===== config.mk =====
export PLATFORM = asap7
export DESIGN_NAME = cache_ctrl_fsm
export DESIGN_NICKNAME = d
export VERILOG_FILES = /design/src/rtl/cache_ctrl_fsm.sv
export SDC_FILE = /design/constraint.sdc
export NUM_CORES = 1
export LEC_CHECK = 0
export BUFFER_PORTS_ARGS = -buffer_cell BUFx2_ASAP7_75t_R
export CAP_MARGIN = 40
export CORE_MARGIN = 1
export CORE_UTILIZATION = 58
export CORNER = WC
export CTS_CLUSTER_DIAMETER = 5
export CTS_CLUSTER_SIZE = 30
export DETAILED_ROUTE_END_ITERATION = 10
export PLACE_DENSITY = 0.8
export SYNTH_ARGS = -nofsm -noshare
export SYNTH_HDL_FRONTEND = slang
export SYNTH_SLANG_ARGS = --single-unit

===== constraint.sdc =====
# times in ps, capacitances in fF
create_clock -name clk -period 558 [get_ports clk]
set_clock_uncertainty 15 [all_clocks]
set_input_delay 27.9 -clock clk [delete_from_list [all_inputs] [get_ports clk]]
set_output_delay 27.9 -clock clk [all_outputs]
set_load 0.5 [all_outputs]

===== src/rtl/cache_ctrl_fsm.sv =====
// cache_ctrl_fsm: request sequencer for a 4-line fully associative, write-through,
// no-write-allocate cache with LRU replacement. Define CACHE_STATS_EN for hit/miss counters.
module cache_ctrl_fsm #(
   parameter int CACHE_SIZE = 4,
   parameter int ADDR_WIDTH = 8,
   parameter int DATA_WIDTH = 8
) (
   input  logic                  clk,
   input  logic                  rst_n,
   input  logic                  req_valid,
   output logic                  req_ready,
   input  logic                  req_we,
   input  logic [ADDR_WIDTH-1:0] req_addr,
   input  logic [DATA_WIDTH-1:0] req_wdata,
   output logic                  resp_valid,
   output logic                  resp_hit,
   output logic [DATA_WIDTH-1:0] resp_data,
   output logic [ADDR_WIDTH-1:0] lookup_addr,
   output logic [ADDR_WIDTH-1:0] tag_out_0,
   output logic [ADDR_WIDTH-1:0] tag_out_1,
   output logic [ADDR_WIDTH-1:0] tag_out_2,
   output logic [ADDR_WIDTH-1:0] tag_out_3,
   output logic                  valid_0,
   output logic                  valid_1,
   output logic                  valid_2,
   output logic                  valid_3,
   input  logic                  hit,
   input  logic [1:0]            hit_index,
   output logic                  mem_req,
   output logic                  mem_we,
   output logic [ADDR_WIDTH-1:0] mem_addr,
   output logic [DATA_WIDTH-1:0] mem_wdata,
   input  logic                  mem_ack,
   input  logic [DATA_WIDTH-1:0] mem_rdata
`ifdef CACHE_STATS_EN
   ,
   output logic [15:0]           stat_hits,
   output logic [15:0]           stat_misses
`endif
);

   typedef enum logic [2:0] {IDLE, LOOKUP, FILL, WRITE, RESP} state_t;
   typedef logic [CACHE_SIZE-1:0][1:0] age_vec_t;

   state_t state_reg, state_next;

   logic [ADDR_WIDTH-1:0] addr_reg;
   logic                  we_reg;
   logic [DATA_WIDTH-1:0] wdata_reg;
   logic [ADDR_WIDTH-1:0] tag_reg  [CACHE_SIZE];
   logic [DATA_WIDTH-1:0] data_reg [CACHE_SIZE];
   logic [CACHE_SIZE-1:0] valid_reg;
   age_vec_t              age_reg;
   logic [1:0]            victim_reg, victim_next;
   logic                  resp_hit_reg;
   logic [DATA_WIDTH-1:0] resp_data_reg;

   // Ages stay a permutation of 0..3: lines younger than k shift up by one, k becomes 0.
   function automatic age_vec_t lru_touch(input age_vec_t ages, input logic [1:0] k);
      age_vec_t result;
      result = ages;
      for (int i = 0; i < CACHE_SIZE; i++) begin
         if (ages[i] < ages[k]) result[i] = ages[i] + 2'd1;
      end
      result[k] = 2'd0;
      return result;
   endfunction

   // Lowest-index invalid line first, otherwise the oldest line.
   always_comb begin
      logic found;
      victim_next = 2'd0;
      found       = 1'b0;
      for (int i = 0; i < CACHE_SIZE; i++) begin
         if (!found && !valid_reg[i]) begin
            victim_next = 2'(i);
            found       = 1'b1;
         end
      end
      if (!found) begin
         for (int i = 0; i < CACHE_SIZE; i++) begin
            if (age_reg[i] == 2'd3) victim_next = 2'(i);
         end
      end
   end

   always_ff @(posedge clk or negedge rst_n) begin
      if (!rst_n) state_reg <= IDLE;
      else        state_reg <= state_next;
   end

   always_comb begin
      state_next = state_reg;
      case (state_reg)
         IDLE:    if (req_valid) state_next = LOOKUP;
         LOOKUP:  state_next = we_reg ? WRITE : (hit ? RESP : FILL);
         FILL:    if (mem_ack) state_next = RESP;
         WRITE:   if (mem_ack) state_next = RESP;
         RESP:    state_next = IDLE;
         default: state_next = IDLE;
      endcase
   end

   always_comb begin
      req_ready  = 1'b0;
      resp_valid = 1'b0;
      mem_req    = 1'b0;
      mem_we     = 1'b0;
      mem_addr   = '0;
      mem_wdata  = '0;
      case (state_reg)
         IDLE:  req_ready = 1'b1;
         FILL: begin
            mem_req  = 1'b1;
            mem_addr = addr_reg;
         end
         WRITE: begin
            mem_req   = 1'b1;
            mem_we    = 1'b1;
            mem_addr  = addr_reg;
            mem_wdata = wdata_reg;
         end
         RESP:  resp_valid = 1'b1;
         default: ;
      endcase
   end

   always_ff @(posedge clk or negedge rst_n) begin
      if (!rst_n) begin
         addr_reg      <= '0;
         we_reg        <= 1'b0;
         wdata_reg     <= '0;
         valid_reg     <= '0;
         victim_reg    <= 2'd0;
         resp_hit_reg  <= 1'b0;
         resp_data_reg <= '0;
         for (int i = 0; i < CACHE_SIZE; i++) begin
            tag_reg[i]  <= '0;
            data_reg[i] <= '0;
            age_reg[i]  <= 2'(i);
         end
      end else begin
         case (state_reg)
            IDLE: begin
               if (req_valid) begin
                  addr_reg  <= req_addr;
                  we_reg    <= req_we;
                  wdata_reg <= req_wdata;
               end
            end
            LOOKUP: begin
               resp_hit_reg <= hit;
               if (we_reg) begin
                  resp_data_reg <= '0;
                  if (hit) begin
                     data_reg[hit_index] <= wdata_reg;
                     age_reg             <= lru_touch(age_reg, hit_index);
                  end
               end else if (hit) begin
                  resp_data_reg <= data_reg[hit_index];
                  age_reg       <= lru_touch(age_reg, hit_index);
               end else begin
                  victim_reg <= victim_next;
               end
            end
            FILL: begin
               if (mem_ack) begin
                  tag_reg[victim_reg]   <= addr_reg;
                  valid_reg[victim_reg] <= 1'b1;
                  data_reg[victim_reg]  <= mem_rdata;
                  resp_data_reg         <= mem_rdata;
                  resp_hit_reg          <= 1'b0;
                  age_reg               <= lru_touch(age_reg, victim_reg);
               end
            end
            default: ;
         endcase
      end
   end

`ifdef CACHE_STATS_EN
   logic [15:0] stat_hits_reg, stat_misses_reg;

   always_ff @(posedge clk or negedge rst_n) begin
      if (!rst_n) begin
         stat_hits_reg   <= '0;
         stat_misses_reg <= '0;
      end else if (state_reg == LOOKUP) begin
         if (hit) begin
            if (stat_hits_reg != 16'hFFFF) stat_hits_reg <= stat_hits_reg + 16'd1;
         end else begin
            if (stat_misses_reg != 16'hFFFF) stat_misses_reg <= stat_misses_reg + 16'd1;
         end
      end
   end

   assign stat_hits   = stat_hits_reg;
   assign stat_misses = stat_misses_reg;
`endif

   assign lookup_addr = addr_reg;
   assign resp_hit    = resp_hit_reg;
   assign resp_data   = resp_data_reg;
   assign tag_out_0   = tag_reg[0];
   assign tag_out_1   = tag_reg[1];
   assign tag_out_2   = tag_reg[2];
   assign tag_out_3   = tag_reg[3];
   assign valid_0     = valid_reg[0];
   assign valid_1     = valid_reg[1];
   assign valid_2     = valid_reg[2];
   assign valid_3     = valid_reg[3];

endmodule


[Word level (Yosys, flattened, before mapping)]
Cells that the tools add are included.
Storage, ports and cells
  register bits after elaboration: 107
  bits of input ports: 32
  output and inout port bits: 73
Operators by class
  $add $sub $neg: 4
  $lt $le $gt $ge: 16
  equal/unequal tests: 14
  muxes and demuxes: 94
  bitwise logic cells: 10
  reductions and logical operators: 23
Operators by type and width (count)
  $mux W8: 13
  $bwmux W32: 3
  $mux W32: 3
  $mux W2: 47
  $pmux W32 S2: 1
  $demux W8 S2: 2
  $pmux W8 S2: 2
  $and A8 B8 Y8: 3
  $bmux W8 S2: 1
  $lt A2 B2 Y1: 8
  $not A8 Y8: 2
  $mux W3: 4
  $mux W1: 11
  $pmux W3 S3: 1
  $reduce_and A3 Y1: 3
  $add A2 B1 Y2 const B: 4
  $bmux W2 S2: 2
  $demux W2 S2: 2
  $eq A2 B2 Y1 const B: 4
  $ne A2 B2 Y1 const B: 4
  $reduce_and A2 Y1: 4
  $logic_and A1 B1 Y1: 7
  $eq A3 B2 Y1 const B: 2
  $ge A3 B3 Y1 const B: 2
  17 further kinds: 26

[Logic depth before layout (Yosys ltp)]
Gate-level depths: netlist (run 1).
  depth in word-level cells: 14
  gate-level depth with buffers: 9

[Least setup slack after synthesis (run 1)]
OpenSTA, ideal clock, no wires.
  path type: reg2reg
  start: register state_reg[1]
  end: register tag_reg (netlist bit tag_out_1[6])
  arrival: 417.6 ps
  data required time: 508.8 ps
  path slack: 91.3 ps
  cell stages (with the launch flop): 9
  buffers on the path: 2
  clock period less this slack: 466.7 ps
  cell sequence: DFFASRHQNx1 > INVx1 > AND3x2 > OAI21x1 > OR3x1 > BUFx6f > BUFx6f > NAND2x1 > OA21x2
Between the ends
  longest elaborated chain between the ends: 2
Ends and longest elaborated chain
  from (decl): RTL line 45  | state_t state_reg, state_next;
  from (signal assigned): RTL line 89  | else state_reg <= state_next;
  $eq A3 B2 Y1: RTL line 143  | case (state_reg)
  $reduce_and A2 Y1 (no line)
  to (signal, indexed assignment): RTL line 168  | tag_reg[victim_reg] <= addr_reg;
  to (decl): RTL line 50  | logic [ADDR_WIDTH-1:0] tag_reg [CACHE_SIZE];
Every way passes these cells.
A chain may end at the register's enable or synchronous reset.

[Worst setup path in the final report (run 1)]
  start: register state_reg[1]
  end: register addr_reg[6] (netlist: lookup_addr[6])
Between the ends
  longest elaborated chain between the ends: 2
Ends and longest elaborated chain
  $logic_not A3 Y1: RTL line 143
  $reduce_and A2 Y1 (no line)
  to (signal assigned): RTL line 146  | addr_reg <= req_addr;
  to (decl): RTL line 47  | logic [ADDR_WIDTH-1:0] addr_reg;
Every way passes these cells.

==> impl_metrics.ini, run 1 <==
[clocking]
numCtsBuffers = 9
cts_tree = done
root_buffer = BUFx4
cts_sinks = 107
clockBufferDepth = 2
htree_levels = 3
clk_pin_slew_ps = 48
cts_setup_buffers = 0
clock_latency_ps = 101

[placed_design]
gp_congestion = 0.5949
port_buffers = 104
hpwl_um = 1540
placed_area_um2 = 106.0

[routing]
viasPerCell = 7.243
wl_um = 2152
ant_nets = 0
firstDrtPassIters = 4
post_drt_wl_per_cell_um = 2.061
drtIter0Drc = 227
vias = 7562
drc = 0

[timing]
finalHoldViolCount = 0
fmax_mhz = 1891
finalSetupTns_ps = 0
timing.slew.headroom_pct = 28.12
period_minus_slack_ps = 529.0
setup_violations = 0
rsz0062_at_grt = false
slew_viol_final = 0
min_period_over_period_pct = 94.79
worst_pin_slew_ps = 230.0

[power]
p_leak_nw = 1100
switching_power_mw = 0.3680
p_per_area_nw_per_um2 = 8266
switching_share_pct = 39.39
p_comb_share_pct = 49.0
power.total_mw = 0.9343
peakVddDrop_uv = 2574
p_int_mw = 0.5652
pwr-share-clk_pct = 9.9
seq_power_share_pct = 41.0

[yosys]
synth_top_area_share_pct = 43.23
ys_seq_area_share_pct = 43.23
synth_cell_types = 34
synth_comb_area_leader = compound AO/OA/AOI/OAI gates
yosys_warnings = 1
yosys.area_share.adder_pct = 0
yosys.area_share.simple_pct = 22.42
synthArstFlopShare_pct = 100.0
ys_seq_elements = 107
synth-xor-area-share_pct = 0
synth.avg_cell_area_um2 = 0.1366
netlist_instances = 687
synth_area_um2 = 93.84
yosys.area.top_type = DFFASRHQNx1
synth-main-ff-cell = DFFASRHQNx1
synth_compound_area_share_pct = 25.95
synth_area_leaders = DFFASRHQNx1, NAND2x1, OA211x2

[global_routing]
grt.overflow.total = 0
track_usage_pct = 12.32
grt_start_max_net_pins = 46
grt_pass1_wl_um = 3404
grt_pass1_vias = 6899

[setup_path]
endpoint_kind = flip-flop
critPathMaxFanout = 34
crit_type = reg2reg
crit_top_cell = BUFx2
cp.required_ps = 641
cp.arrival_ps = 612
path_cells = BUFx2 > AND3x1 > AND2x2 > NOR2x1 > AO21x1 > BUFx2
slowest_delay_ps = 148
regToRegSetupSlack_ps = 29
start_kind = flip-flop
crit_path_top_delay_cell = DFFASRHQNx1

[layout]
nets = 979
antenna_cells = 0
num-fill-cells = 772
final_cell_mix = BUFx2, DFFASRHQNx1, TIEHIx1
layout_commonest_cell = BUFx2
largest_reg_flops = 32
design_area_um2 = 113.0
drive_above_1_share_pct = 38.13
area_delta_synth_final_pct = 20.46

[hold_path]
hp-class = in2reg

[run_status]
status = finished, final reports clean

[floorplanning]
core_area_um2 = 157.6
rows = 46
die_area_um2 = 216.6
die_height_um = 14.72
die_width_um = 14.72
pin_count = 105
start_util_pct = 59.54

[flow_run]
drv_cap = 0
[synthesized netlist by cell type (all sizes together), types with 2 or more instances]
| library cell | number |
|---|---|
| INV | 81 |
| NOR2 | 35 |
| OA22 | 3 |
| OA222 | 3 |
| AND3 | 19 |
| AO21 | 37 |
| OA21 | 50 |
| OR3 | 30 |
| OAI21 | 11 |
| NAND2 | 106 |
| AO221 | 10 |
| BUF | 47 |
| AO32 | 10 |
| AO211 | 2 |
| OR2 | 16 |
| AND2 | 18 |
| DFFASRHQN | 107 |
| OR4 | 9 |
| OA211 | 56 |
| AOI21 | 32 |
[worst paths after layout]
check,from,to,cells after the start
worst max register to register,state_reg[1]$_DFFE_PN0P_,lookup_addr[6]$_DFFE_PN0P_,6
worst min register to register,valid_reg[1]$_DFFE_PN0P_,valid_reg[1]$_DFFE_PN0P_,1
worst min-delay path,mem_ack,age_reg[4]$_DFFE_PN0P_,4
max in group asynchronous,rst_n,state_reg[1]$_DFFE_PN0P_,5
min in group asynchronous,rst_n,data_reg[4]$_DFFE_PN0P_,5
worst max-delay path,state_reg[1]$_DFFE_PN0P_,lookup_addr[6]$_DFFE_PN0P_,6
[final cells by class]
type | count | area, um^2 | share of cell area (%)
flip-flops and latches | 107 | 40.56 | 35.88
clock buffers | 10 | 0.9914 | 0.8771
tie cells | 107 | 4.680 | 4.140
clock inverters | 6 | 0.9914 | 0.8771
repair buffers | 190 | 14.13 | 12.50
inverters | 81 | 3.601 | 3.186
well taps | 92 | 2.683 | 2.373
multi-input cells | 451 | 45.40 | 40.16
[repair_timing]
item | in CTS | in global routing
hold buffers | 68 | 0
endpoints found under the setup margin | 0 | 9
endpoints found under the hold margin | 113 | 0
[metal layers]
| layer | GRT usage [%] | vias up | wire (um) |
|---|---|---|---|
| M5 | 3.050 | 0 | 64 |
| M7 | 0 | - | 0 |
| M4 | 4.039 | 82 | 313 |
| M6 | 0 | 0 | 0 |
| M2 | 27.38 | 4035 | 691 |
| M3 | 25.77 | 696 | 1083 |
| M1 | - | 2749 | - |
[power groups by stage]
| stage | clock [mW] | combinational (mW) | sequential, mW |
|---|---|---|---|
| finish | 0.0927 | 0.458 | 0.384 |
| global route | 0.0983 | 0.481 | 0.388 |
| CTS | 0.0928 | 0.453 | 0.382 |
| detailed placement | 0 | 0.429 | 0.388 |
| global placement | 0 | 0.422 | 0.386 |
| floorplan | 0 | 0.360 | 0.368 |
[metrics by stage]
step / setup WS [ps] / instances / hold WS (ps) / util, %
floorplan: 91.27 / 793 / -29.94 / -
global placement: 61.90 / 960 / 49.09 / 67.25
global route: 14.39 / 1044 / 2.909 / 71.72
finish: 29.05 / 1044 / 8.750 / 71.72
detailed placement: 50.96 / 960 / 49.74 / 67.25
CTS: 2.361 / 1044 / 5.140 / 71.70
[worst max-delay path: cells and delay by family, from the launching register on]
| family | cells | cell delay, ps |
|---|---|---|
| and+or+nand+nor | 3 | 218 |
| DFF | 1 | 148 |
| buffers and inverters | 2 | 98 |
| AOI/OAI and AO/OA | 1 | 43 |
[cell families after synthesis]
logic type / after synthesis
buffers and inverters: 128
other: 1
AOI/OAI and AO/OA: 216
and+or+nand+nor: 235
DFF: 107
Power figures use the tool's default switching activity.
==> run 2: changes to the inputs <==
- CORE_MARGIN: 1 -> 1.2
==> impl_metrics.ini, run 2 (synthesis results as in run 1) <==
[run_status]
status = finished, final reports clean

[layout]
stdcell_count = 1042
layout_commonest_cell = BUFx2
nets = 977
drive_above_1_share_pct = 38.00
final_cell_mix = BUFx2, DFFASRHQNx1, TIEHIx1
antenna_cells = 0
area_delta_synth_final_pct = 20.11
largest_reg_flops = 32

[routing]
drc = 0
drtIter0Drc = 198
vias = 7564
post_drt_wl_per_cell_um = 2.081
wl_um = 2168
viasPerCell = 7.259
firstDrtPassIters = 4
ant_nets = 0

[global_routing]
grt_start_max_net_pins = 53
grt_pass1_wl_um = 3426
grt.overflow.total = 0
grt_pass1_vias = 6752
track_usage_pct = 11.55

[setup_path]
endpoint_kind = flip-flop
cp.arrival_ps = 606
crit_top_cell = BUFx2
cp.required_ps = 637
start_kind = flip-flop
slowest_delay_ps = 140
reg2regPathDepth = 6
path_cells = BUFx2 > AND3x1 > AND2x2 > NOR2x1 > AO21x1 > BUFx2
crit_path_top_delay_cell = DFFASRHQNx1
critPathMaxFanout = 34
crit_type = reg2reg

[clocking]
cts_tree = done
root_buffer = BUFx4
clk_pin_slew_ps = 45
htree_levels = 3
numCtsBuffers = 9
clockBufferDepth = 2
cts_sinks = 107
clock_latency_ps = 99

[flow_run]
drv_cap = 0

[floorplanning]
start_util_pct = 59.79
core_area_um2 = 156.9
pin_count = 105
rows = 46
die_height_um = 15.12
die_width_um = 15.12
die_area_um2 = 228.6

[placed_design]
post-place-cells = 959
place_ws_ps = 57.61
gp_congestion = 0.5858
port_buffers = 104
hpwl_um = 1532

[hold_path]
hp-class = in2reg
min_path_cells = 3

[timing]
fmax_mhz = 1896
worst_pin_slew_ps = 231.6
holdWs_ps = 4.396
finalSetupTns_ps = 0
finalHoldViolCount = 0
setup_violations = 0
period_minus_slack_ps = 527.4
timing.slew.headroom_pct = 27.63
min_period_over_period_pct = 94.52
rsz0062_at_grt = false
slew_viol_final = 0
layout_setup_ws_ps = 30.60

[power]
p_leak_nw = 1104
p_per_area_nw_per_um2 = 8337
peakVddDrop_uv = 3004
==> run 2: cell types whose count changed in the layout (fill, tap and decap cells not counted), sizes merged <==
cell | before | now
CKINVDC | 2 | 0
==> run 2: final cells by class <==
type | instances | area [um^2]
Tap cell | 92 | 2.683
Tie cell | 107 | 4.680
Clock buffer | 12 | 1.341
Inverter | 81 | 3.601
Clock inverter | 4 | 0.4082
Fill cell | 770 | 44.24
Timing Repair Buffer | 188 | 14.03
Sequential cell | 107 | 40.56
Multi-Input combinational cell | 451 | 45.40
==> run 2: where the power goes <==
group          internal, mW  switching [mW]
combinational         0.237           0.221
clock                0.0374          0.0603
sequential            0.299          0.0839
==> run 2: metal layers <==
metal / wire, um / share of wire (%) / GRT usage (%) / up-vias
M1: - / - / - / 2745
M2: 700 / 32 / 25.43 / 4105
M3: 1082 / 50 / 23.70 / 647
M4: 318 / 15 / 4.125 / 67
M5: 67 / 3.1 / 3.130 / 0
M6: 0 / 0 / 0 / 0
M7: 0 / 0 / 0 / -
==> run 2: stage by stage <==
step	util [%]	power [mW]	instance area, um^2
after floorplan	-	0.7280	98.47
after global placement	67.50	0.8100	105.9
after detailed placement	67.50	0.8172	105.9
after CTS	71.80	0.9330	112.7
after global routing	71.81	0.9714	112.7
final	71.81	0.9397	112.7
==> run 2: what timing repair did <==
item                                    4_1_cts  5_1_grt
hold endpoints to repair                    120        0
setup buffers                                 0        0
endpoints found under the setup margin        1        2
hold buffers                                 67        0
==> run 2: path summary, 6_finish.rpt <==
kind                                               start                        end  slack (ps)
worst max-delay path            state_reg[1]$_DFFE_PN0P_   wdata_reg[2]$_DFFE_PN0P_          31
worst min-delay path                        hit_index[0]     age_reg[0]$_DFFE_PN0P_           4
worst max register to register  state_reg[1]$_DFFE_PN0P_   wdata_reg[2]$_DFFE_PN0P_          31
worst min register to register  data_reg[17]$_DFFE_PN0P_   data_reg[17]$_DFFE_PN0P_          66
max in group asynchronous                          rst_n  victim_reg[1]$_DFFE_PN0P_         449
min in group asynchronous                          rst_n     age_reg[2]$_DFFE_PN1P_          17
==> run 2: critical path, delay by kind of cell (launching register included) <==
family                 cells  cell delay [ps]
and+or+nand+nor            3              216
DFF                        1              140
buffers and inverters      2               98
AOI/OAI and AO/OA          1               40
==> run 3: changes to the inputs <==
- GPL_ROUTABILITY_DRIVEN: default -> 0
- clock period: 558 -> 580 ps (I/O delays scaled with it)
==> impl_metrics.ini, run 3 (synthesis results as in run 1) <==
[placed_design]
hpwl_um = 1566
post-place-cells = 958
placed_area_um2 = 105.9
port_buffers = 104

[clocking]
htree_levels = 3
clock_latency_ps = 101
numCtsBuffers = 9
root_buffer = BUFx4
cts_sinks = 107
clockBufferDepth = 2
clk_pin_slew_ps = 48
cts_setup_buffers = 0
cts_tree = done

[timing]
finalSetupTns_ps = 0
timing.slew.headroom_pct = 26.95
rsz0062_at_grt = false
worst_pin_slew_ps = 233.8
finalHoldViolCount = 0
slew_viol_final = 0
fmax_mhz = 1832
period_minus_slack_ps = 545.8
holdWs_ps = 8.284
min_period_over_period_pct = 94.11
setup_violations = 0

[routing]
wl_m2_um = 725
drtIter0Drc = 242
wl_m3_um = 1073
firstDrtPassIters = 4
ant_nets = 0
highest_layer = M5
viasPerCell = 7.244
vias = 7548
wl_um = 2196
drc = 0
route.m4.wl_um = 335
post_drt_wl_per_cell_um = 2.107

[hold_path]
min_path_cells = 4
hp-class = in2reg
worstHoldEndpoint = resp_data[2]$_DFFE_PN0P_
min_from = mem_rdata[2]

[run_status]
status = finished, final reports clean

[setup_path]
critPathMaxFanout = 20
crit_type = reg2out
r2r-start = state_reg[2]$_DFFE_PN0P_
reg2regPathDepth = 6
endpoint_kind = primary output
rr_endpoint = wdata_reg[3]$_DFFE_PN0P_
cp.arrival_ps = 502
cp.required_ps = 536
start_kind = flip-flop
regToRegSetupSlack_ps = 43

[layout]
stdcell_count = 1042
area_delta_synth_final_pct = 20.07
design_area_um2 = 112.7
layout_commonest_cell = BUFx2
final_cell_mix = BUFx2, DFFASRHQNx1, TIEHIx1
fin_util_pct = 71.79
largest_reg_flops = 32
drive_above_1_share_pct = 38.00
antenna_cells = 0
nets = 977

[floorplanning]
pin_count = 105
die_height_um = 15.12
core_area_um2 = 156.9
start_util_pct = 59.79
die_width_um = 15.12
die_area_um2 = 228.6
rows = 46

[flow_run]
drv_cap = 0

[power]
p_leak_nw = 1103
peakVddDrop_uv = 2452
p_per_area_nw_per_um2 = 8044

[global_routing]
grt_start_max_net_pins = 58
grt.overflow.total = 0
grt_pass1_vias = 6899
grt_pass1_wl_um = 3518
track_usage_pct = 11.82
==> run 3: repair_timing <==
item | 4_1_cts | 5_1_grt
endpoints found under the setup margin | 0 | 6
endpoints found under the hold margin | 125 | 0
hold buffers | 68 | 0
==> run 3: cell type report <==
| class | count | area [um^2] |
|---|---|---|
| Timing Repair Buffer | 188 | 14.01 |
| Clock inverter | 5 | 0.5395 |
| Clock buffer | 11 | 1.196 |
| Inverter | 81 | 3.601 |
| Tie cell | 107 | 4.680 |
| Tap cell | 92 | 2.683 |
| Sequential cell | 107 | 40.56 |
| Fill cell | 762 | 44.26 |
| Multi-Input combinational cell | 451 | 45.40 |
==> run 3: how the worst max path moves through the flow <==
stage | to | slack, ps | from | cells after the start
after global routing | mem_wdata[2] | 14 | state_reg[2]$_DFFE_PN0P_ | 5
after detailed placement | data_reg[29]$_DFFE_PN0P_ | 74 | state_reg[0]$_DFFE_PN0P_ | 6
after CTS | mem_wdata[2] | 14 | state_reg[2]$_DFFE_PN0P_ | 5
after global placement | data_reg[27]$_DFFE_PN0P_ | 88 | state_reg[0]$_DFFE_PN0P_ | 6
after floorplan | tag_out_1[6]$_DFFE_PN0P_ | 113 | state_reg[1]$_DFFE_PN0P_ | 8
final | mem_wdata[2] | 34 | state_reg[2]$_DFFE_PN0P_ | 5
==> run 3: per-layer routing <==
metal,up-vias,global-route usage [%]
M7,-,0
M6,0,0
M5,0,3.022
M4,76,4.159
M3,649,23.80
M2,4078,26.77
M1,2745,-
==> run 3: critical path, stage by stage, from the launching register on <==
cell and delay [ps]:
DFFASRHQNx1 109, BUFx2 86, INVx1 50, OR3x2 91
NOR2x1 28, BUFx2 33
==> run 3: where the power goes <==
| group | internal, mW | switching (mW) | leakage, nW |
|---|---|---|---|
| clock | 0.0339 | 0.0606 | 29.6 |
| combinational | 0.228 | 0.216 | 804 |
| sequential | 0.288 | 0.0797 | 270 |
==> run 3: through the flow <==
step / setup WS [ps] / power (mW)
2_1_floorplan: 113.3 / 0.7004
3_3_place_gp: 88.25 / 0.7804
3_5_place_dp: 73.53 / 0.7883
4_1_cts: 13.98 / 0.9012
5_1_grt: 13.92 / 0.9382
6_report: 34.16 / 0.9064
